$ cat src/rtl/mod_accum_4049_pkg.sv
// gf4049_pkg: shared constants, FSM state type and the single-subtract
// modular add helper for the mod-4049 datapath.
//   Q       : modulus (4049), must be below 2**W
//   W       : residue width (12)
//   state_t : accumulator FSM states {ACC, OUT}
//   mod_add : (a + b) mod Q, exact only when a + b < 2*Q
package gf4049_pkg;

    localparam int unsigned Q = 4049;
    localparam int unsigned W = 12;

    typedef enum logic {
        ACC = 1'b0,
        OUT = 1'b1
    } state_t;

    // The sum is formed at W+1 bits so the carry is kept for the compare.
    function automatic logic [W-1:0] mod_add(input logic [W-1:0] a,
                                             input logic [W-1:0] b);
        logic [W:0] s;
        s = {1'b0, a} + {1'b0, b};
        return (s >= (W+1)'(Q)) ? W'(s - (W+1)'(Q)) : W'(s);
    endfunction

endpackage

$ cat src/rtl/mod_accum_4049_mod_add.sv
// mod_add_4049: combinational W-bit modular adder, o_sum = (i_a + i_b) mod Q.
//   i_a   : first addend, expected < Q
//   i_b   : second addend, expected < Q
//   o_sum : reduced sum
module mod_add_4049
    import gf4049_pkg::*;
(
    input  logic [W-1:0] i_a,
    input  logic [W-1:0] i_b,
    output logic [W-1:0] o_sum
);

    assign o_sum = mod_add(i_a, i_b);

endmodule

$ cat src/rtl/mod_accum_4049.sv
// mod_accum_4049: streaming modular accumulator for residues mod 4049.
// Sums a last-framed stream of residues mod Q and reports the sum and the
// element count on a valid/ready output; one bubble per frame while the
// result is held.
//   clk, rst   : clock, synchronous active-high reset
//   din_*      : residue stream in (din_ready decoded from state only)
//   dout_*     : frame result out (sum mod Q, element count)
//   dout_err   : out-of-range element seen in frame (RANGE_CHECK_EN only)
// Build option: `define RANGE_CHECK_EN to pre-reduce inputs >= Q and flag them.
module mod_accum_4049
    import gf4049_pkg::*;
#(
    parameter int unsigned CNT_W = 16
) (
    input  logic             clk,
    input  logic             rst,
    input  logic [W-1:0]     din_r,
    input  logic             din_valid,
    input  logic             din_last,
    output logic             din_ready,
    output logic [W-1:0]     dout_sum,
    output logic [CNT_W-1:0] dout_count,
    output logic             dout_valid,
    input  logic             dout_ready
`ifdef RANGE_CHECK_EN
    ,
    output logic             dout_err
`endif
);

    state_t           r_state;
    logic [W-1:0]     r_acc;
    logic [CNT_W-1:0] r_cnt;
    logic [W-1:0]     r_sum;
    logic [CNT_W-1:0] r_count;
    logic             r_valid;

    logic [W-1:0]     w_din;
    logic [W-1:0]     w_acc_n;
    logic [CNT_W-1:0] w_cnt_n;
    logic             w_accept;

`ifdef RANGE_CHECK_EN
    logic             r_err;
    logic             r_dout_err;
    logic             w_oor;

    // Adding zero through the modular adder is exactly the single
    // conditional subtract needed to fold din_r into [0, Q).
    assign w_oor = (din_r >= W'(Q));
    assign w_din = mod_add(din_r, '0);
    assign dout_err = r_dout_err;
`else
    assign w_din = din_r;
`endif

    mod_add_4049 u_add (
        .i_a   (r_acc),
        .i_b   (w_din),
        .o_sum (w_acc_n)
    );

    assign w_cnt_n  = r_cnt + CNT_W'(1);
    assign din_ready  = (r_state == ACC);
    assign w_accept   = din_valid & din_ready;
    assign dout_sum   = r_sum;
    assign dout_count = r_count;
    assign dout_valid = r_valid;

    always_ff @(posedge clk) begin
        if (rst) begin
            r_state <= ACC;
            r_acc   <= '0;
            r_cnt   <= '0;
            r_sum   <= '0;
            r_count <= '0;
            r_valid <= 1'b0;
`ifdef RANGE_CHECK_EN
            r_err      <= 1'b0;
            r_dout_err <= 1'b0;
`endif
        end else begin
            case (r_state)
                ACC: begin
                    if (w_accept) begin
                        if (din_last) begin
                            r_sum   <= w_acc_n;
                            r_count <= w_cnt_n;
                            r_valid <= 1'b1;
                            r_acc   <= '0;
                            r_cnt   <= '0;
                            r_state <= OUT;
`ifdef RANGE_CHECK_EN
                            r_dout_err <= r_err | w_oor;
                            r_err      <= 1'b0;
`endif
                        end else begin
                            r_acc <= w_acc_n;
                            r_cnt <= w_cnt_n;
`ifdef RANGE_CHECK_EN
                            r_err <= r_err | w_oor;
`endif
                        end
                    end
                end
                OUT: begin
                    if (r_valid && dout_ready) begin
                        r_valid <= 1'b0;
                        r_state <= ACC;
                    end
                end
                default: r_state <= ACC;
            endcase
        end
    end

endmodule
$ cat config.mk
export PLATFORM = ihp-sg13g2
export DESIGN_NAME = mod_accum_4049
export DESIGN_NICKNAME = d
export VERILOG_FILES = /design/src/rtl/mod_accum_4049_pkg.sv /design/src/rtl/mod_accum_4049_mod_add.sv /design/src/rtl/mod_accum_4049.sv
export SDC_FILE = /design/constraint.sdc
export NUM_CORES = 1
export LEC_CHECK = 0
export ABC_AREA = 1
export BUFFER_PORTS_ARGS = -buffer_cell sg13g2_buf_4
export CELL_PAD_IN_SITES_DETAIL_PLACEMENT = 0
export CELL_PAD_IN_SITES_GLOBAL_PLACEMENT = 1
export CORE_ASPECT_RATIO = 0.6
export CORE_UTILIZATION = 45
export CTS_CLUSTER_SIZE = 8
export DETAILED_ROUTE_END_ITERATION = 7
export GPL_TIMING_DRIVEN = 0
export PLACE_DENSITY = 0.91
export SYNTH_ARGS = -nofsm -noshare
export SYNTH_HDL_FRONTEND = slang
export SYNTH_SLANG_ARGS = --single-unit
$ cat constraint.sdc
create_clock -name clk -period 2.1 [get_ports clk]
set_clock_uncertainty 0.1 [all_clocks]
set_input_delay 0.21 -clock clk [delete_from_list [all_inputs] [get_ports clk]]
set_output_delay 0.21 -clock clk [all_outputs]
set_load 0.01 [all_outputs]
$ cat ihp-sg13g2_excerpts/config.mk
# Excerpt of ihp-sg13g2/config.mk
# The design's config.mk overrides what is set with ?=.
export DONT_USE_CELLS += \
sg13g2_lgcp_1 \
sg13g2_sighold \
sg13g2_slgcp_1 \
sg13g2_dfrbp_2
export MIN_ROUTING_LAYER    ?= Metal2
export MAX_ROUTING_LAYER    ?= Metal5
$ cat ihp-sg13g2_excerpts/tech.lef
# Excerpt of ihp-sg13g2/lef/sg13g2_tech.lef
LAYER Metal1
  TYPE ROUTING ;
  DIRECTION HORIZONTAL ;
  PITCH 0.42 ;
  WIDTH 0.16 ;
END Metal1
LAYER Metal2
  TYPE ROUTING ;
  DIRECTION VERTICAL ;
  PITCH 0.48 ;
  WIDTH 0.20 ;
END Metal2
LAYER Metal3
  TYPE ROUTING ;
  DIRECTION HORIZONTAL ;
  PITCH 0.42 ;
  WIDTH 0.20 ;
END Metal3
LAYER Metal4
  TYPE ROUTING ;
  DIRECTION VERTICAL ;
  PITCH 0.48 ;
  WIDTH 0.20 ;
END Metal4
LAYER Metal5
  TYPE ROUTING ;
  DIRECTION HORIZONTAL ;
  PITCH 0.42 ;
  WIDTH 0.20 ;
END Metal5
# Excerpt of ihp-sg13g2/lef/sg13g2_stdcell.lef
SITE CoreSite
  CLASS CORE ;
  SIZE 0.48 BY 3.78 ;
END CoreSite
$ cat ihp-sg13g2_excerpts/setRC.tcl
# Excerpt of ihp-sg13g2/setRC.tcl
# Resistance in kohm and capacitance in pF, per um of wire. Final timing uses extracted values instead.
set_layer_rc -layer Metal2 -resistance 2.53519E-03 -capacitance 1.69121E-04
set_layer_rc -layer Metal3 -resistance 1.54329E-03 -capacitance 1.82832E-04
set_layer_rc -layer Metal4 -resistance 6.31424E-04 -capacitance 1.66454E-04
set_layer_rc -layer Metal5 -resistance 6.84051E-04 -capacitance 8.57431E-05
set_wire_rc -signal -resistance 2.07259E-03 -capacitance 1.73072E-04
set_wire_rc -clock -resistance 2.48603E-03 -capacitance 1.44812E-04
$ cat ihp-sg13g2_excerpts/cells.lib
/* Parts of the Liberty data used for synthesis and timing (excerpt, values as in the source). It
   holds, for a selection of cell families, the type with the most total area after synthesis of run
   1. Some cells of the worst setup path after synthesis of run 1 are included. Some of that path's
   arcs have their delay table, with only the index points near the path's slews and loads. Where
   several tables fit an arc's edges, the slowest sets its delay; tables that set no delay on this
   path are left out. Everything else is left out. */
/* ihp-sg13g2/lib/sg13g2_stdcell_typ_1p20V_25C.lib */
library (sg13g2_stdcell_typ_1p20V_25C) {
  delay_model : table_lookup;
  capacitive_load_unit (1,pf);
  leakage_power_unit : "1pW";
  time_unit : "1ns";
  voltage_unit : "1V";
  input_threshold_pct_fall : 50;
  input_threshold_pct_rise : 50;
  nom_temperature : 25;
  nom_voltage : 1.2;
  output_threshold_pct_fall : 50;
  output_threshold_pct_rise : 50;
  slew_lower_threshold_pct_fall : 20;
  slew_lower_threshold_pct_rise : 20;
  slew_upper_threshold_pct_fall : 80;
  slew_upper_threshold_pct_rise : 80;
  operating_conditions (sg13g2_stdcell_typ_1p20V_25C) {
    process : 1;
    temperature : 25;
    voltage : 1.2;
  }
  lu_table_template (TIMING_DELAY_7x7ds1) {
    variable_1 : input_net_transition;
    variable_2 : total_output_net_capacitance;
  }
  cell (sg13g2_a21oi_1) {
    area : 9.072;
    cell_leakage_power : 114.477;
    pin (Y) {
      direction : "output";
      function : "!((A1*A2)+B1)";
      max_capacitance : 0.3;
    }
    pin (A1) {
      direction : "input";
      capacitance : 0.00301392;
    }
    pin (A2) {
      direction : "input";
      capacitance : 0.00304949;
    }
    pin (B1) {
      direction : "input";
      capacitance : 0.00287829;
    }
  }
  cell (sg13g2_a21oi_2) {
    area : 14.5152;
    pin (Y) {
      direction : "output";
      function : "!((A1*A2)+B1)";
      max_capacitance : 0.6;
      timing () {
        related_pin : "A1";
        timing_sense : negative_unate;
        timing_type : combinational;
        cell_rise (TIMING_DELAY_7x7ds1) {
          index_1 ("0.0186, 0.0966");
          index_2 ("0.001, 0.0468");
          values ( \
            "0.0426892, 0.17852", \
            "0.0672979, 0.210893" \
          );
        }
      }
    }
    pin (A1) {
      direction : "input";
      capacitance : 0.00581304;
    }
    pin (A2) {
      direction : "input";
      capacitance : 0.00608028;
    }
    pin (B1) {
      direction : "input";
      capacitance : 0.00564011;
    }
  }
  cell (sg13g2_buf_8) {
    area : 23.5872;
    pin (X) {
      direction : "output";
      function : "A";
      max_capacitance : 2.4;
      timing () {
        related_pin : "A";
        timing_sense : positive_unate;
        timing_type : combinational;
        cell_rise (TIMING_DELAY_7x7ds1) {
          index_1 ("0.0186, 0.0966, 0.174");
          index_2 ("0.001, 0.1872");
          values ( \
            "0.0558704, 0.128711", \
            "0.0936785, 0.167695", \
            "0.118276, 0.194256" \
          );
        }
      }
    }
    pin (A) {
      direction : "input";
      capacitance : 0.00856578;
    }
  }
  cell (sg13g2_dfrbpq_1) {
    area : 48.9888;
    cell_leakage_power : 510.516;
    pin (Q) {
      direction : "output";
      function : "IQ";
      max_capacitance : 0.3;
    }
    pin (CLK) {
      direction : "input";
      capacitance : 0.00276968;
    }
    pin (D) {
      direction : "input";
      capacitance : 0.00141962;
    }
    pin (RESET_B) {
      direction : "input";
      capacitance : 0.00508666;
    }
    ff (IQ,IQN) {
      clear : "RESET_B'";
      clocked_on : "CLK";
      next_state : "D";
    }
  }
  cell (sg13g2_inv_1) {
    area : 5.4432;
    cell_leakage_power : 63.0032;
    pin (Y) {
      direction : "output";
      function : "!(A)";
      max_capacitance : 0.3;
    }
    pin (A) {
      direction : "input";
      capacitance : 0.00286745;
    }
  }
  cell (sg13g2_nand2_1) {
    area : 7.2576;
    cell_leakage_power : 81.2456;
    pin (Y) {
      direction : "output";
      function : "!(A*B)";
      max_capacitance : 0.3;
    }
    pin (A) {
      direction : "input";
      capacitance : 0.00288593;
    }
    pin (B) {
      direction : "input";
      capacitance : 0.00297812;
    }
  }
  cell (sg13g2_nand2_2) {
    area : 10.8864;
    pin (Y) {
      direction : "output";
      function : "!(A*B)";
      max_capacitance : 0.6;
      timing () {
        related_pin : "A";
        timing_sense : negative_unate;
        timing_type : combinational;
        cell_fall (TIMING_DELAY_7x7ds1) {
          index_1 ("0.0186, 0.0966");
          index_2 ("0.001, 0.0468, 0.078");
          values ( \
            "0.027759, 0.128487, 0.194985", \
            "0.0486642, 0.169885, 0.237191" \
          );
        }
      }
    }
    pin (A) {
      direction : "input";
      capacitance : 0.00559162;
    }
    pin (B) {
      direction : "input";
      capacitance : 0.00571313;
    }
  }
  cell (sg13g2_nor2_2) {
    area : 10.8864;
    pin (Y) {
      direction : "output";
      function : "!(A+B)";
      max_capacitance : 0.3;
      timing () {
        related_pin : "A";
        timing_sense : negative_unate;
        timing_type : combinational;
        cell_rise (TIMING_DELAY_7x7ds1) {
          index_1 ("0.0186, 0.0966, 0.174");
          index_2 ("0.001, 0.0234, 0.039");
          values ( \
            "0.0393946, 0.106203, 0.15156", \
            "0.0627281, 0.136898, 0.183051", \
            "0.0745904, 0.16073, 0.209575" \
          );
        }
      }
    }
    pin (A) {
      direction : "input";
      capacitance : 0.00580332;
    }
    pin (B) {
      direction : "input";
      capacitance : 0.00560432;
    }
  }
  cell (sg13g2_o21ai_1) {
    area : 9.072;
    pin (Y) {
      direction : "output";
      function : "!((A1+A2)*B1)";
      max_capacitance : 0.3;
      timing () {
        related_pin : "A1";
        timing_sense : negative_unate;
        timing_type : combinational;
        cell_rise (TIMING_DELAY_7x7ds1) {
          index_1 ("0.0186, 0.0966");
          index_2 ("0.001, 0.0234");
          values ( \
            "0.0668415, 0.223627", \
            "0.0953483, 0.256032" \
          );
        }
      }
    }
    pin (A1) {
      direction : "input";
      capacitance : 0.00337155;
    }
    pin (A2) {
      direction : "input";
      capacitance : 0.0033406;
    }
    pin (B1) {
      direction : "input";
      capacitance : 0.00320963;
    }
  }
  cell (sg13g2_xor2_1) {
    area : 14.5152;
    pin (X) {
      direction : "output";
      function : "(A^B)";
      max_capacitance : 0.3;
      timing () {
        related_pin : "B";
        timing_sense : positive_unate;
        timing_type : combinational;
        when : "!A";
        cell_rise (TIMING_DELAY_7x7ds1) {
          index_1 ("0.0186, 0.0966");
          index_2 ("0.001, 0.0234");
          values ( \
            "0.0748588, 0.203347", \
            "0.106176, 0.236836" \
          );
        }
      }
    }
    pin (A) {
      direction : "input";
      capacitance : 0.00574527;
    }
    pin (B) {
      direction : "input";
      capacitance : 0.00513561;
    }
  }
}
---- Yosys cells after proc, flatten, opt, wreduce, memory -nomap -nowiden ----
Cells that the tools add are included.
storage, ports and cells
  register bits after elaboration ......... 58
  output and inout bits ................... 30
  input port bits ......................... 17
  logic and storage cells ................. 30
cells by class
  bitwise logic cells ..................... 2
  $lt $le $gt $ge ......................... 1
  reduce and logical (&&, ||, !) cells .... 4
  $add $sub $neg .......................... 3
  equal/unequal tests ..................... 3
  multiplexer cells ....................... 11
operator list
  operator                                                                  count
  12-bit two-way mux                                                        2
  16-bit by 1-bit adder with 16-bit output (second input constant)          1
  16-bit two-way mux                                                        1
  12-bit by 12-bit adder with 13-bit output                                 1
  13-bit by 12-bit >= comparator with 1-bit output (second input constant)  1
  12-bit subtractor (second input constant)                                 1
  1-bit two-way mux                                                         6
  3-bit AND reduction                                                       2
  2-bit by 1-bit != test with 1-bit output (second input constant)          2
  1-bit case mux with 2 select lines                                        2
  2-bit != test (second input constant)                                     1
  2-bit AND reduction                                                       1
  1-bit AND                                                                 1
  1-bit logical AND                                                         1
  1-bit NOT                                                                 1

---- Depth between registers and ports, before layout ----
Gate-level depths: netlist of run 1.
  depth after elaboration ................. 4
  depth in mapped cells ................... 27
  depth with buffers taken out ............ 27

---- Cells and area by module ----
From an unflattened synthesis of run 1, not the netlist that was laid out.
unflattened totals
  cells, all modules ...................... 428
  area total of the unflattened synthesis .. 5,972.5 µm²
modules (own cells, without submodules)
  module          sequential area each (µm²)  cells an instance  area each (µm²)  instances
  mod_accum_4049  2,841.4                     284                4,735.1          1
  mod_add_4049    0.0                         144                1,237.4          1

---- Worst setup path after synthesis of run 1 ----
OpenSTA, ideal clock, no wires.
  kind .................................... in2reg
  start ................................... input din_r[0]
  end ..................................... register r_acc[2]
  path buffers ............................ 1
  arrival ................................. 1.741 ns
  setup slack ............................. 0.134 ns
  required time ........................... 1.876 ns
  setup time .............................. 0.124 ns
  stages .................................. 21
  cells stage by stage .................... nand2_2 -> o21ai_1 -> nand2_1 -> nand2_2 -> nand2_2 -> nand2_2 -> xor2_1 -> nand2_1 -> nand2_1 -> nand2_2 -> nor2_2 -> nand2_2 -> nor2_2 -> nor2b_2 -> nand2_2 -> nand2_2 -> buf_8 -> nand3_1 -> nand2_1 -> nand2_2 -> a21oi_2
between the ends
  cells in the longest elaborated chain, start to end .. 4
  elaborated cells on any way between the ends .. 5
  those cells by class .................... add/sub: 2; order compare: 1; mux: 2
ends and longest elaborated chain
  element                                                                                line                      text
  from (decl)                                                                            mod_accum_4049.sv:17      input logic [W-1:0] din_r,
  12-bit by 12-bit adder with 13-bit output (*)                                          mod_accum_4049_pkg.sv:21  s = {1'b0, a} + {1'b0, b};
  12-bit subtractor or 13-bit by 12-bit >= comparator with 1-bit output (tied branches)  mod_accum_4049_pkg.sv:22  return (s >= (W+1)'(Q)) ? W'(s - (W+1)'(Q)) : W'(s);
  12-bit two-way mux (*)                                                                 mod_accum_4049_pkg.sv:22
  12-bit two-way mux (*)                                                                 mod_accum_4049.sv:86      if (din_last) begin
  to (signal assigned)                                                                   mod_accum_4049.sv:98      r_acc <= w_acc_n;
  to (decl)                                                                              mod_accum_4049.sv:32      logic [W-1:0] r_acc;
Every way passes the cells marked *; elsewhere a longest branch is shown, timed or not.
A chain may end at the register's enable or synchronous reset.

---- Worst setup path after layout of run 1 ----
  start ................................... register r_acc[0]
  end ..................................... register r_sum[10], in the netlist dout_sum[10]
between the ends
  cells in the longest elaborated chain, start to end .. 3
  elaborated cells on any way between the ends .. 4
  those cells by class .................... add/sub: 2; order compare: 1; mux: 1
ends and longest elaborated chain
  element                                                                                line                      text
  12-bit by 12-bit adder with 13-bit output (*)                                          mod_accum_4049_pkg.sv:21
  12-bit subtractor or 13-bit by 12-bit >= comparator with 1-bit output (tied branches)  mod_accum_4049_pkg.sv:22
  12-bit two-way mux (*)                                                                 mod_accum_4049_pkg.sv:22
  to (signal assigned)                                                                   mod_accum_4049.sv:87      r_sum <= w_acc_n;
  to (decl)                                                                              mod_accum_4049.sv:34      logic [W-1:0] r_sum;
Marks and branches as above.

---- Use of the excerpt's cells after synthesis of run 1 ----
cells by type
  cell              count  total area (µm²)
  dfrbpq_1          58     2,841.4
  nand2_1           99     718.5
  a21oi_1           50     453.6
  inv_1             54     293.9
  o21ai_1           31     281.2
  xor2_1            14     203.2
  nand2_2           17     185.1
  nor2_2            12     130.6
  buf_8             1      23.6
  a21oi_2           1      14.5
  other types (16)  92     883.5
  total             429    6,029.2

---- Slew, load and delay along the worst setup path after synthesis of run 1 ----
OpenSTA, ideal clock, no wires.
start of the path
  kind .................................... in2reg
  arrival at the input port ............... 0.2100 ns
arc by arc
  cell     arc       transitions   input slew (ns)  fanout  load capacitance (pF)  arc delay (ns)  arrival at the output (ns)
  nand2_2  B to Y    rise to fall  0.0000           2       0.0090                 0.0446          0.2546
  o21ai_1  A1 to Y   fall to rise  0.0475           2       0.0081                 0.1279          0.3825
  nand2_1  A to Y    rise to fall  0.1174           1       0.0055                 0.0802          0.4627
  nand2_2  A to Y    fall to rise  0.0604           2       0.0109                 0.0475          0.5102
  nand2_2  A to Y    rise to fall  0.0411           1       0.0055                 0.0442          0.5545
  nand2_2  A to Y    fall to rise  0.0407           2       0.0109                 0.0415          0.5960
  xor2_1   B to X    rise to rise  0.0411           2       0.0088                 0.1286          0.7245
  nand2_1  B to Y    rise to fall  0.1066           2       0.0083                 0.0968          0.8213
  nand2_1  B to Y    fall to rise  0.0673           2       0.0090                 0.0694          0.8907
  nand2_2  B to Y    rise to fall  0.0582           2       0.0081                 0.0620          0.9527
  nor2_2   A to Y    fall to rise  0.0510           2       0.0090                 0.0742          1.0269
  nand2_2  B to Y    rise to fall  0.0635           2       0.0076                 0.0628          1.0896
  nor2_2   B to Y    fall to rise  0.0409           2       0.0058                 0.0524          1.1421
  nor2b_2  B_N to Y  rise to rise  0.0460           3       0.0118                 0.1239          1.2660
  nand2_2  A to Y    rise to fall  0.0709           1       0.0055                 0.0530          1.3190
  nand2_2  A to Y    fall to rise  0.0386           4       0.0177                 0.0516          1.3706
  buf_8    A to X    rise to rise  0.0553           10      0.0370                 0.0879          1.4584
  nand3_1  A to Y    rise to fall  0.0333           2       0.0084                 0.0942          1.5527
  nand2_1  B to Y    fall to rise  0.1129           2       0.0087                 0.0845          1.6371
  nand2_2  A to Y    rise to fall  0.0652           1       0.0059                 0.0522          1.6894
  a21oi_2  A1 to Y   fall to rise  0.0442           1       0.0014                 0.0520          1.7414
at the end point
  arrival ................................. 1.7414 ns
  required time ........................... 1.8756 ns
  setup slack ............................. 0.1342 ns

==> results.md, run 1 <==
* Outcome: finished with violations
* Failing checks: fanout limit, setup timing
* Initial antenna violation count at 0
* Main synth FF type: dfrbpq_1
* P&R area growth vs syn at 47.3%
* Count leader, synth: nand2_1
* Final period utilization at 115%
* Cell Area, Synth at 6030 sq um
* Final HPWL DP at 9640 um
* Fraction of the yosys area taken by sequential cells at 47.1%
* Clock latency at the later pin of the worst-skew pair at 0.29 ns
* RSZ-0062 raised after global routing: true
* Crit path kind: reg -> reg
* #FFs+latches synth at 58
* Synthesis Warnings at 1
* Type of the worst min-delay path: in -> reg
* Max Cap Viol at 0
* GRT Overall Usage at 8.53%
* GPL Wtd Cong at 0.462
* Final setup fails at 26
* Crit path arrival time at 2.49 ns
* Layout Nets at 670
* Gate Count Post-Synth at 429
* PD cells at 399 nW/um^2
* DR vias at 3455
* Grt ovf at 0
* # Taps at 0
* Site Rows at 23
* Hold Vio Cnt, Final at 0
* Pins over their fanout limit at 1
* CTS root buffer: buf_8
* First-pass GRT wire length at 22100 um
* Synth unique cells at 26
* Vias in the first global route at 3479
* Routed vias/inst at 5.26
* Num CTS Buffers at 17
* Crit path cell chain: nand2_2 > o21ai_1 > buf_1 > xor2_1 > nor2_2 > nand3_1 > nand2_2 > nand2_2 > nand2_2 > nor2_2 > nand2_2 > nor2_2 > nor2b_2 > nand2_2 > nand2_2 > buf_1 > buf_8 > nand2_2 > xor2_1 > buf_1 > nor2_2 > nor2_2
* ANT cells at 0
* Max H-tree Level at 4
* Sink Count at 58
* Pre-CTS WS at -0.510 ns
* Post-synth top cells: nand2_1, dfrbpq_1, inv_1, a21oi_1, o21ai_1
* # DRC at 0
* Cell repeated most along the worst path: nand2_2
* Die area at 23000 sq um
* Delay of the slowest critical-path stage at 0.19 ns
* Avg WL per Cell at 21.5 um
* First DRT Iteration DRCs at 211
* Register area at 2850 sq um
* Hold buffer count at cts at 0
* Final core occ at 68.6%
* F_max at 0.413 GHz
* Worst-path clk slew at 0.03 ns
* Routed Wire Length at 14100 um
* Max-slew violation count at 0
* Yosys top cell area share at 47.1%
* Die height at 125 um
* Delay-heaviest family, CP: simple AND/OR/NAND/NOR gates
* Die W at 184 um
* Largest cells by area after synthesis: dfrbpq_1, nand2_1, a21oi_1, inv_1, o21ai_1
* Avg Inst Size Synth at 14.1 sq um
* TritonRoute pass-1 iters at 4
* Final instance area at 8880 sq um
* Number of nets with antenna violations after routing at 0
* Req. time, crit path at 2.17 ns
* # IOs at 47
* Yosys top cell by area: dfrbpq_1
* Final WS setup at -0.321 ns
* Largest net degree at the start of global routing at 17
* CP Launch Type: flop
* Placed Area at 7230 sq um
* Post-layout min period at 2.42 ns
* Starting density of the core at 46.6%
* Slowest cell on crit path: dfrbpq_2
* Crit path buf inv count at 4
* Area of the multi-input gates at 2890 sq um
* Share of layout cells above drive strength 1 at 24.5%
* Fillers at 623
* P_leak at 320 nW
* Placeable core area at 12900 sq um
* Bufs on Longest Clock Path at 2
* Worst setup EP type: flop
* Rel. slew slack at 88.9%
* CTS tree: built
* CP max FO at 3
* Port buffer count at 45
* Peak supply drop at 5740 uV
* Worst slew pin tran at 0.278 ns
[registers in the layout, summed over array words and instances (netlist names)]
signal      cells
dout_count     16
r_cnt          16
dout_sum       12
r_acc          12
dout_valid      1
r_state         1
[layer usage]
| layer | wire (um) | vias up | global-route usage (%) |
|---|---|---|---|
| Metal1 | - | 1785 | - |
| Metal2 | 7500 | 1574 | 20.5 |
| Metal3 | 6210 | 96 | 14.0 |
| Metal4 | 433 | 0 | 0.254 |
| Metal5 | 0 | - | 0 |
[placed cells by master, fill, tap and decap left out, types with 3 or more instances in the layout]
master,n
buf_1,113
nand2_1,77
tiehi,58
dfrbpq_1,53
inv_1,48
buf_4,45
a21oi_1,40
nand2_2,39
o21ai_1,31
nor2_2,18
xnor2_1,17
buf_16,17
nor2_1,16
xor2_1,14
nand3_1,14
inv_2,13
a21oi_2,11
nand2b_1,5
dfrbpq_2,5
buf_2,5
or2_1,3
buf_8,3
[worst reg2reg max path, delay by kind of cell (launching register included)]
| kind | cells | stage delay (ns) |
|---|---|---|
| buffers and inverters | 4 | 0.40 |
| xor gates and xnor gates | 2 | 0.33 |
| and+or+nand+nor | 15 | 1.15 |
| AOI/OAI and AO/OA | 1 | 0.12 |
| DFF | 1 | 0.19 |
[timing repair]
item | 4_1_cts | 5_1_grt
endpoints found under the setup margin | 30 | 36
resized for setup | 29 | 38
setup buffers | 114 | 22
pin swaps | 23 | 28
[where the power goes]
part           switching, mW  internal [mW]
logic                  0.216          0.168
registers             0.0223           1.57
clock network          0.428           1.15
total                  0.666           2.88
[area by class of cell]
type	count	area share, %
tie	58	4.74
buffer	18	1.66
clock inverter	6	0.368
clock buffer	17	8.44
timing repair buffer	148	16.5
inverter	55	3.64
multi-input combinational	297	32.6
sequential	58	32.1
[cells by family after synthesis]
family,count (synthesis),share of synthesized area (%)
compound gates,85,13.0
xor+xnor,31,7.46
buf+inv,73,7.43
flops,58,47.1
other cells,1,0.120
simple gates,181,24.9
[stage by stage]
step	hold slack (ns)	setup TNS, ns	cells	power (mW)
after floorplan	0.183	0	486	1.78
after global placement	0.179	-4.11	531	1.89
after detailed placement	0.189	-9.47	550	1.91
after CTS	0.0569	-2.00	654	3.53
after global routing	0.0504	-11.20	657	3.66
final	0.0707	-5.09	657	3.55
[path summary, 6_finish.rpt]
kind                                     from             to  slack (ns)  cells past startpoint
worst max-delay path                 r_acc[0]   dout_sum[10]       -0.32                     22
worst min-delay path                 din_last       r_acc[7]        0.07                      4
worst max register to register       r_acc[0]   dout_sum[10]       -0.32                     22
worst min register to register  dout_count[1]  dout_count[1]        0.20                      2
(Power assumes the default switching activity.)
==> run 2, diff against run 1 <==
--- a/config.mk
+++ b/config.mk
@@ -12,8 +12,10 @@
 export CORE_ASPECT_RATIO = 0.6
 export CORE_UTILIZATION = 45
+export CTS_CLUSTER_DIAMETER = 50
 export CTS_CLUSTER_SIZE = 8
 export DETAILED_ROUTE_END_ITERATION = 7
 export GPL_TIMING_DRIVEN = 0
 export PLACE_DENSITY = 0.91
+export SLEW_MARGIN = 10
 export SYNTH_ARGS = -nofsm -noshare
 export SYNTH_HDL_FRONTEND = slang
==> constraint.sdc (replaced) <==
create_clock -name clk -period 2.1 [get_ports clk]
set_clock_uncertainty 0.1 [all_clocks]
set_input_delay 0.105 -clock clk [delete_from_list [all_inputs] [get_ports clk]]
set_output_delay 0.105 -clock clk [all_outputs]
set_load 0.01 [all_outputs]
==> results.md, run 2 (same netlist as run 1, synthesis figures left out) <==
* DR vias at 3412 (was 3455)
* Final period utilization at 113% (was 115%)
* Die W at 184 um (unchanged)
* Peak supply drop at 5950 uV (was 5740 uV)
* Pins over their fanout limit at 1 (unchanged)
* GPL Wtd Cong at 0.462 (unchanged)
* Worst Hold Path EP: r_acc[7] (unchanged)
* First-pass GRT wire length at 22200 um (was 22100 um)
* Worst-path clk slew at 0.03 ns (about the same)
* F_max at 0.423 GHz (was 0.413 GHz)
* Worst slew pin tran at 0.290 ns (was 0.278 ns)
* Final WS setup at -0.264 ns (was -0.321 ns)
* P_leak at 319 nW (was 320 nW)
* Avg WL per Cell at 21.4 um (was 21.5 um)
* Bufs on Longest Clock Path at 2 (unchanged)
* First DRT Iteration DRCs at 206 (was 211)
* Routed vias/inst at 5.18 (was 5.26)
* Worst hold slack at 0.0566 ns (was 0.0707 ns)
* Crit Reg-Reg Startpoint: r_acc[0] (unchanged)
* Commonest non-fill, non-tap cell in the layout: buf_1 (unchanged)
* CTS tree: built (unchanged)
* Pre-CTS WS at -0.452 ns (was -0.510 ns)
* Die height at 125 um (unchanged)
* RSZ-0062 raised after global routing: true (unchanged)
* Crit path kind: reg -> reg (unchanged)
* Port buffer count at 45 (unchanged)
* TritonRoute pass-1 iters at 4 (unchanged)
* Reg-to-reg endpoint: dout_sum[10] (unchanged)
* PD cells at 397 nW/um^2 (was 399 nW/um^2)
* Site Rows at 23 (unchanged)
* Outcome: finished with violations (unchanged)
* CTS root buffer: buf_8 (unchanged)
* Post-layout min period at 2.36 ns (was 2.42 ns)
* R2R depth at 22 (unchanged)
* Most frequent cells in the layout: buf_1, nand2_1, tiehi (unchanged)
* Share of layout cells above drive strength 1 at 24.9% (was 24.5%)
* Hold Path Stages at 5 (was 4)
* Largest net degree at the start of global routing at 17 (unchanged)
* Starting density of the core at 46.6% (unchanged)
* Failing checks: fanout limit, setup timing (unchanged)
* GRT Overall Usage at 8.59% (was 8.53%)
* Worst hold start: din_valid (was din_last)
* Fillers at 616 (was 623)
* # DRC at 0 (unchanged)
* Layout Nets at 672 (was 670)
* Placeable core area at 12900 sq um (unchanged)
* Routed Metal2 length at 7530 um (was 7500 um)
* Sink Count at 58 (unchanged)
* Final setup fails at 26 (unchanged)
* Routed Wire Length at 14100 um (about the same)
* Req. time, crit path at 2.17 ns (about the same)
* Metal4 routed WL at 419 um (was 433 um)
* Worst setup EP type: flop (unchanged)
* # IOs at 47 (unchanged)
* Max-slew violation count at 0 (unchanged)
* Metal3 wire length at 6150 um (was 6210 um)
* Max Cap Viol at 0 (unchanged)
* Grt ovf at 0 (unchanged)
* Final HPWL DP at 9640 um (unchanged)
* Vias in the first global route at 3493 (was 3479)
* ANT cells at 0 (unchanged)
* Internal reg-to-reg setup slack at -0.26 ns (was -0.32 ns)
* Max H-tree Level at 4 (unchanged)
* # Taps at 0 (unchanged)
* Rel. slew slack at 88.4% (was 88.9%)
* CP max FO at 3 (unchanged)
* Final TNS setup at -4.21 ns (was -5.09 ns)
* CP Launch Type: flop (unchanged)
* Clock latency at the later pin of the worst-skew pair at 0.29 ns (about the same)
* Num CTS Buffers at 17 (unchanged)
* Type of the worst min-delay path: in -> reg (unchanged)
* Initial antenna violation count at 0 (unchanged)
* P&R area growth vs syn at 48.4% (was 47.3%)
* Die area at 23000 sq um (unchanged)
* Number of nets with antenna violations after routing at 0 (unchanged)
* Pwr Total at 3.55 mW (about the same)
* Crit path arrival time at 2.43 ns (was 2.49 ns)
* Hold Vio Cnt, Final at 0 (unchanged)
## run 2: metal layers
metal | part of all wire (%) | track usage, % | up-vias
Metal2 | 53 | 20.8 | 1532
Metal5 | 0.099 | 0 | -
Metal4 | 3.0 | 0.254 | 2
Metal1 | - | - | 1789
Metal3 | 44 | 14.0 | 89
## run 2: what timing repair did
item                                    CTS  global route
endpoints found under the setup margin   30            36
pin swaps                                23            29
setup buffers                           106            23
endpoints found under the hold margin     6             0
hold buffers                              3             0
resized for setup                        29            41
## run 2: per-stage QoR
| step | instances | util (%) | area (sq um) |
|---|---|---|---|
| 3_3_place_gp | 531 | 54.9 | 7100 |
| 6_report | 659 | 69.2 | 8950 |
| 2_1_floorplan | 486 | - | 6440 |
| 5_1_grt | 659 | 69.2 | 8950 |
| 3_5_place_dp | 550 | 55.9 | 7230 |
| 4_1_cts | 657 | 67.9 | 8780 |
## run 2: where the power goes
part,total (mW),internal [mW],switching (mW)
logic,0.392,0.173,0.218
clock network,1.57,1.15,0.426
registers,1.59,1.57,0.0223
## run 2: worst max path at each step
| stage | from | to | slack [ns] | depth (start not counted) |
|---|---|---|---|---|
| after detailed placement | r_acc[0] | r_acc[2] | -0.45 | 25 |
| final | r_acc[0] | dout_sum[10] | -0.26 | 22 |
| after global routing | r_acc[0] | dout_sum[10] | -0.48 | 26 |
| after CTS | r_acc[0] | r_acc[5] | -0.14 | 25 |
| after global placement | r_acc[0] | r_acc[2] | -0.16 | 24 |
| after floorplan | r_acc[0] | r_acc[2] | 0.14 | 21 |
## run 2: layout make-up
cell class / count / area [sq um] / share of cell area (%)
sequential: 58 / 2850 / 31.9
buffer: 18 / 147 / 1.64
inverter: 55 / 323 / 3.61
timing repair buffer: 150 / 1520 / 17.0
multi-input combinational: 297 / 2900 / 32.4
tie: 58 / 421 / 4.70
clock inverter: 6 / 32.7 / 0.365
clock buffer: 17 / 749 / 8.38
## run 2: worst max-delay path, cell delays in order, from the launching register on
cell and delay (ns):
dfrbpq_2 0.19, nand2_2 0.05, o21ai_1 0.12, buf_1 0.10, xor2_1 0.19, nor2_2 0.10, nand3_1 0.09, nand2_2 0.08
nand2_2 0.06, nand2_2 0.07, nor2_2 0.09, nand2_2 0.08, nor2_2 0.07, nor2b_2 0.14, nand2_2 0.07, nand2_2 0.06
buf_2 0.09, buf_8 0.07, nand2_2 0.05, xor2_1 0.14, buf_1 0.12, nor2_2 0.04, nor2_2 0.06
==> run 3, diff against run 2 <==
- PLACE_DENSITY: 0.91 -> 0.92
- SYNTH_HIERARCHICAL: unset -> 1
==> results.md, run 3 <==
* TritonRoute pass-1 iters at 4 (unchanged)
* Delay of the slowest critical-path stage at 0.19 ns (about the same)
* # Taps at 0 (unchanged)
* Crit path cell chain: nand2_2 > o21ai_1 > buf_2 > xor2_1 > buf_1 > nor2b_2 > nand2_2 > nand2_2 > nand2_2 > nor2b_2 > nor2b_2 > nand2_2 > nor2_2 > nor2b_2 > nand2_2 > nand2_2 > buf_8 > buf_16 > buf_16 > nand3_1 > nand2_2 > a22oi_1 > nor2_1 (was nand2_2 > o21ai_1 > buf_1 > xor2_1 > nor2_2 > nand3_1 > nand2_2 > nand2_2 > nand2_2 > nor2_2 > nand2_2 > nor2_2 > nor2b_2 > nand2_2 > nand2_2 > buf_2 > buf_8 > nand2_2 > xor2_1 > buf_1 > nor2_2 > nor2_2)
* Grt ovf at 0 (unchanged)
* Num CTS Buffers at 17 (unchanged)
* Main synth FF type: dfrbpq_1 (unchanged)
* Starting density of the core at 46.3% (was 46.6%)
* Bufs on Longest Clock Path at 2 (unchanged)
* P_sw at 728 uW (was 666 uW)
* Number of nets with antenna violations after routing at 0 (unchanged)
* GRT Overall Usage at 9.06% (was 8.59%)
* Internal power at 2.93 mW (was 2.88 mW)
* Clock latency at the later pin of the worst-skew pair at 0.29 ns (about the same)
* Metal3 wire length at 6360 um (was 6150 um)
* Count leader, synth: nand2_1 (unchanged)
* Crit path arrival time at 2.39 ns (was 2.43 ns)
* Worst setup EP type: flop (unchanged)
* Largest cells by area after synthesis: dfrbpq_1, nand2_1, a21oi_1, inv_1, o21ai_1 (unchanged)
* P&R area growth vs syn at 49.3% (was 48.4%)
* CP max FO at 8 (was 3)
* Vias in the first global route at 3496 (was 3493)
* Final TNS setup at -3.83 ns (was -4.21 ns)
* Metal4 routed WL at 842 um (was 419 um)
* P_leak at 317 nW (was 319 nW)
* CTS tree: built (unchanged)
* # IOs at 47 (unchanged)
* Synthesis Warnings at 4 (was 1)
* Worst-path clk slew at 0.03 ns (about the same)
* Type of the worst min-delay path: in -> reg (unchanged)
* Peak supply drop at 6420 uV (was 5950 uV)
* Crit path kind: reg -> reg (unchanged)
* Avg Inst Size Synth at 14.0 sq um (was 14.1 sq um)
* Post-layout min period at 2.32 ns (was 2.36 ns)
* CP Launch Type: flop (unchanged)
* Dpl cells at 550 (unchanged)
* Power share of the combinational group at 13.2% (was 11.0%)
* Final WS setup at -0.222 ns (was -0.264 ns)
* Part of the power in registers at 43.4% (was 44.7%)
* Fillers at 616 (unchanged)
* Clock Power Share at 43.4% (was 44.3%)
* Sw Ratio at 19.9% (was 18.8%)
* Routed vias/inst at 5.35 (was 5.18)
* Fraction of the yosys area taken by sequential cells at 47.6% (was 47.1%)
* Site Rows at 23 (unchanged)
* GPL Wtd Cong at 0.475 (was 0.462)
* Placeable core area at 12900 sq um (about the same)
* Most frequent cells in the layout: buf_1, nand2_1, tiehi (unchanged)
* Yosys top cell by area: dfrbpq_1 (unchanged)
* Avg WL per Cell at 22.3 um (was 21.4 um)
* Die area at 22800 sq um (was 23000 sq um)
* Finished Layout Cells at 660 (was 659)
* Gate Count Post-Synth at 428 (was 429)
* Sink Count at 58 (unchanged)
* Layout Nets at 673 (was 672)
* Max Cap Viol at 0 (unchanged)
* Commonest non-fill, non-tap cell in the layout: buf_1 (unchanged)
* ANT cells at 0 (unchanged)
* Final setup fails at 24 (was 26)
* PD cells at 410 nW/um^2 (was 397 nW/um^2)
* First-pass GRT wire length at 23200 um (was 22200 um)
* Pwr Total at 3.66 mW (was 3.55 mW)
* Port buffer count at 45 (unchanged)
* Final period utilization at 111% (was 113%)
* Outcome: finished with violations (unchanged)
* Post-synth top cells: nand2_1, dfrbpq_1, inv_1, a21oi_1, o21ai_1 (unchanged)
* Internal reg-to-reg setup slack at -0.22 ns (was -0.26 ns)
* Routed Metal2 length at 7520 um (was 7530 um)
* Initial antenna violation count at 0 (unchanged)
* Yosys top cell area share at 47.6% (was 47.1%)
* Cell repeated most along the worst path: nand2_2 (unchanged)
* Max-slew violation count at 0 (unchanged)
* Synth unique cells at 26 (unchanged)
* Cell Area, Synth at 5970 sq um (was 6030 sq um)
* Slowest cell on crit path: dfrbpq_2 (unchanged)
* Final HPWL DP at 9810 um (was 9640 um)
* Max H-tree Level at 4 (unchanged)
* First DRT Iteration DRCs at 273 (was 206)
* #FFs+latches synth at 58 (unchanged)
* Routed Wire Length at 14700 um (was 14100 um)
* F_max at 0.431 GHz (was 0.423 GHz)
* Die W at 184 um (about the same)
* CTS root buffer: buf_8 (unchanged)
* Rel. slew slack at 89.4% (was 88.4%)
* # DRC at 0 (unchanged)
* RSZ-0062 raised after global routing: true (unchanged)
* Share of layout cells above drive strength 1 at 22.7% (was 24.9%)
* Failing checks: fanout limit, setup timing (unchanged)
* Die height at 124 um (was 125 um)
* Worst slew pin tran at 0.266 ns (was 0.290 ns)
* DR vias at 3529 (was 3412)
* Largest net degree at the start of global routing at 17 (unchanged)
* Req. time, crit path at 2.17 ns (about the same)
* Pins over their fanout limit at 1 (unchanged)
* Hold Vio Cnt, Final at 0 (unchanged)
## run 3: cell types whose count changed in the layout (fill, tap and decap cells not counted), moves of 5 or more
cell     change
nor2_2      -18
nor2_1       +8
a22oi_1     +11
nand2_1     -13
inv_1        +6
nand2_2      +9
xnor2_1      -5
## run 3: area by class of cell
type	instances	area (sq um)	share of cell area [%]
multi-input combinational	294	2850	32.0
sequential	58	2840	31.9
timing repair buffer	152	1520	17.0
clock buffer	17	749	8.40
tie	58	421	4.72
inverter	57	327	3.66
buffer	18	171	1.91
clock inverter	6	32.7	0.366
## run 3: cells by family (layout without fill, tap and decap cells)
kind of cell,after synthesis,in the layout,synth area share (%)
simple gates,178,178,24.2
compound gates,91,91,14.4
buf+inv,75,250,7.69
flops,58,58,47.6
xor+xnor,25,25,6.08
other cells,1,58,0.122
## run 3: through the flow
| step | worst slack, ns | util (%) | cell area, sq um | hold WS (ns) |
|---|---|---|---|---|
| after floorplan | 0.00111 | - | 6390 | 0.174 |
| after global placement | -0.280 | 54.6 | 7040 | 0.180 |
| after detailed placement | -0.706 | 55.7 | 7190 | 0.187 |
| after CTS | -0.128 | 68.4 | 8820 | 0.00158 |
| after global routing | -0.436 | 69.2 | 8920 | 0.0276 |
| final | -0.222 | 69.2 | 8920 | 0.0255 |
## run 3: worst max-delay path: cells and delay by family (launching register included)
kind / cells / cell delay [ns]
DFF: 1 / 0.19
buffers and inverters: 5 / 0.44
AOI/OAI and AO/OA: 2 / 0.18
xor gates and xnor gates: 1 / 0.14
and+or+nand+nor: 15 / 1.18
## run 3: power groups by stage
stage | logic [mW] | registers (mW) | clock network, mW
after detailed placement | 0.322 | 1.60 | 0
after global routing | 0.535 | 1.59 | 1.65
after global placement | 0.302 | 1.60 | 0
after CTS | 0.444 | 1.59 | 1.60
after floorplan | 0.188 | 1.60 | 0
final | 0.485 | 1.59 | 1.59
## run 3: path summary, 6_finish.rpt
kind,from,endpoint,depth (start not counted)
min reg2reg,dout_count[1],dout_count[1],2
max,r_acc[0],r_acc[3],23
max reg2reg,r_acc[0],r_acc[3],23
min,rst,r_cnt[2],3
## run 3: metal layers
layer | global-route usage, % | vias to the layer above | part of all wire [%]
Metal4 | 0.729 | 0 | 5.7
Metal5 | 0 | - | 0
Metal3 | 13.8 | 137 | 43
Metal1 | - | 1813 | -
Metal2 | 22.8 | 1579 | 51
## run 3: what timing repair did
item | CTS | global route
pin swaps | 25 | 25
endpoints found under the setup margin | 24 | 30
hold buffers | 2 | 0
setup buffers | 123 | 17
gates resized for setup | 49 | 24
hold endpoints to repair | 3 | 0
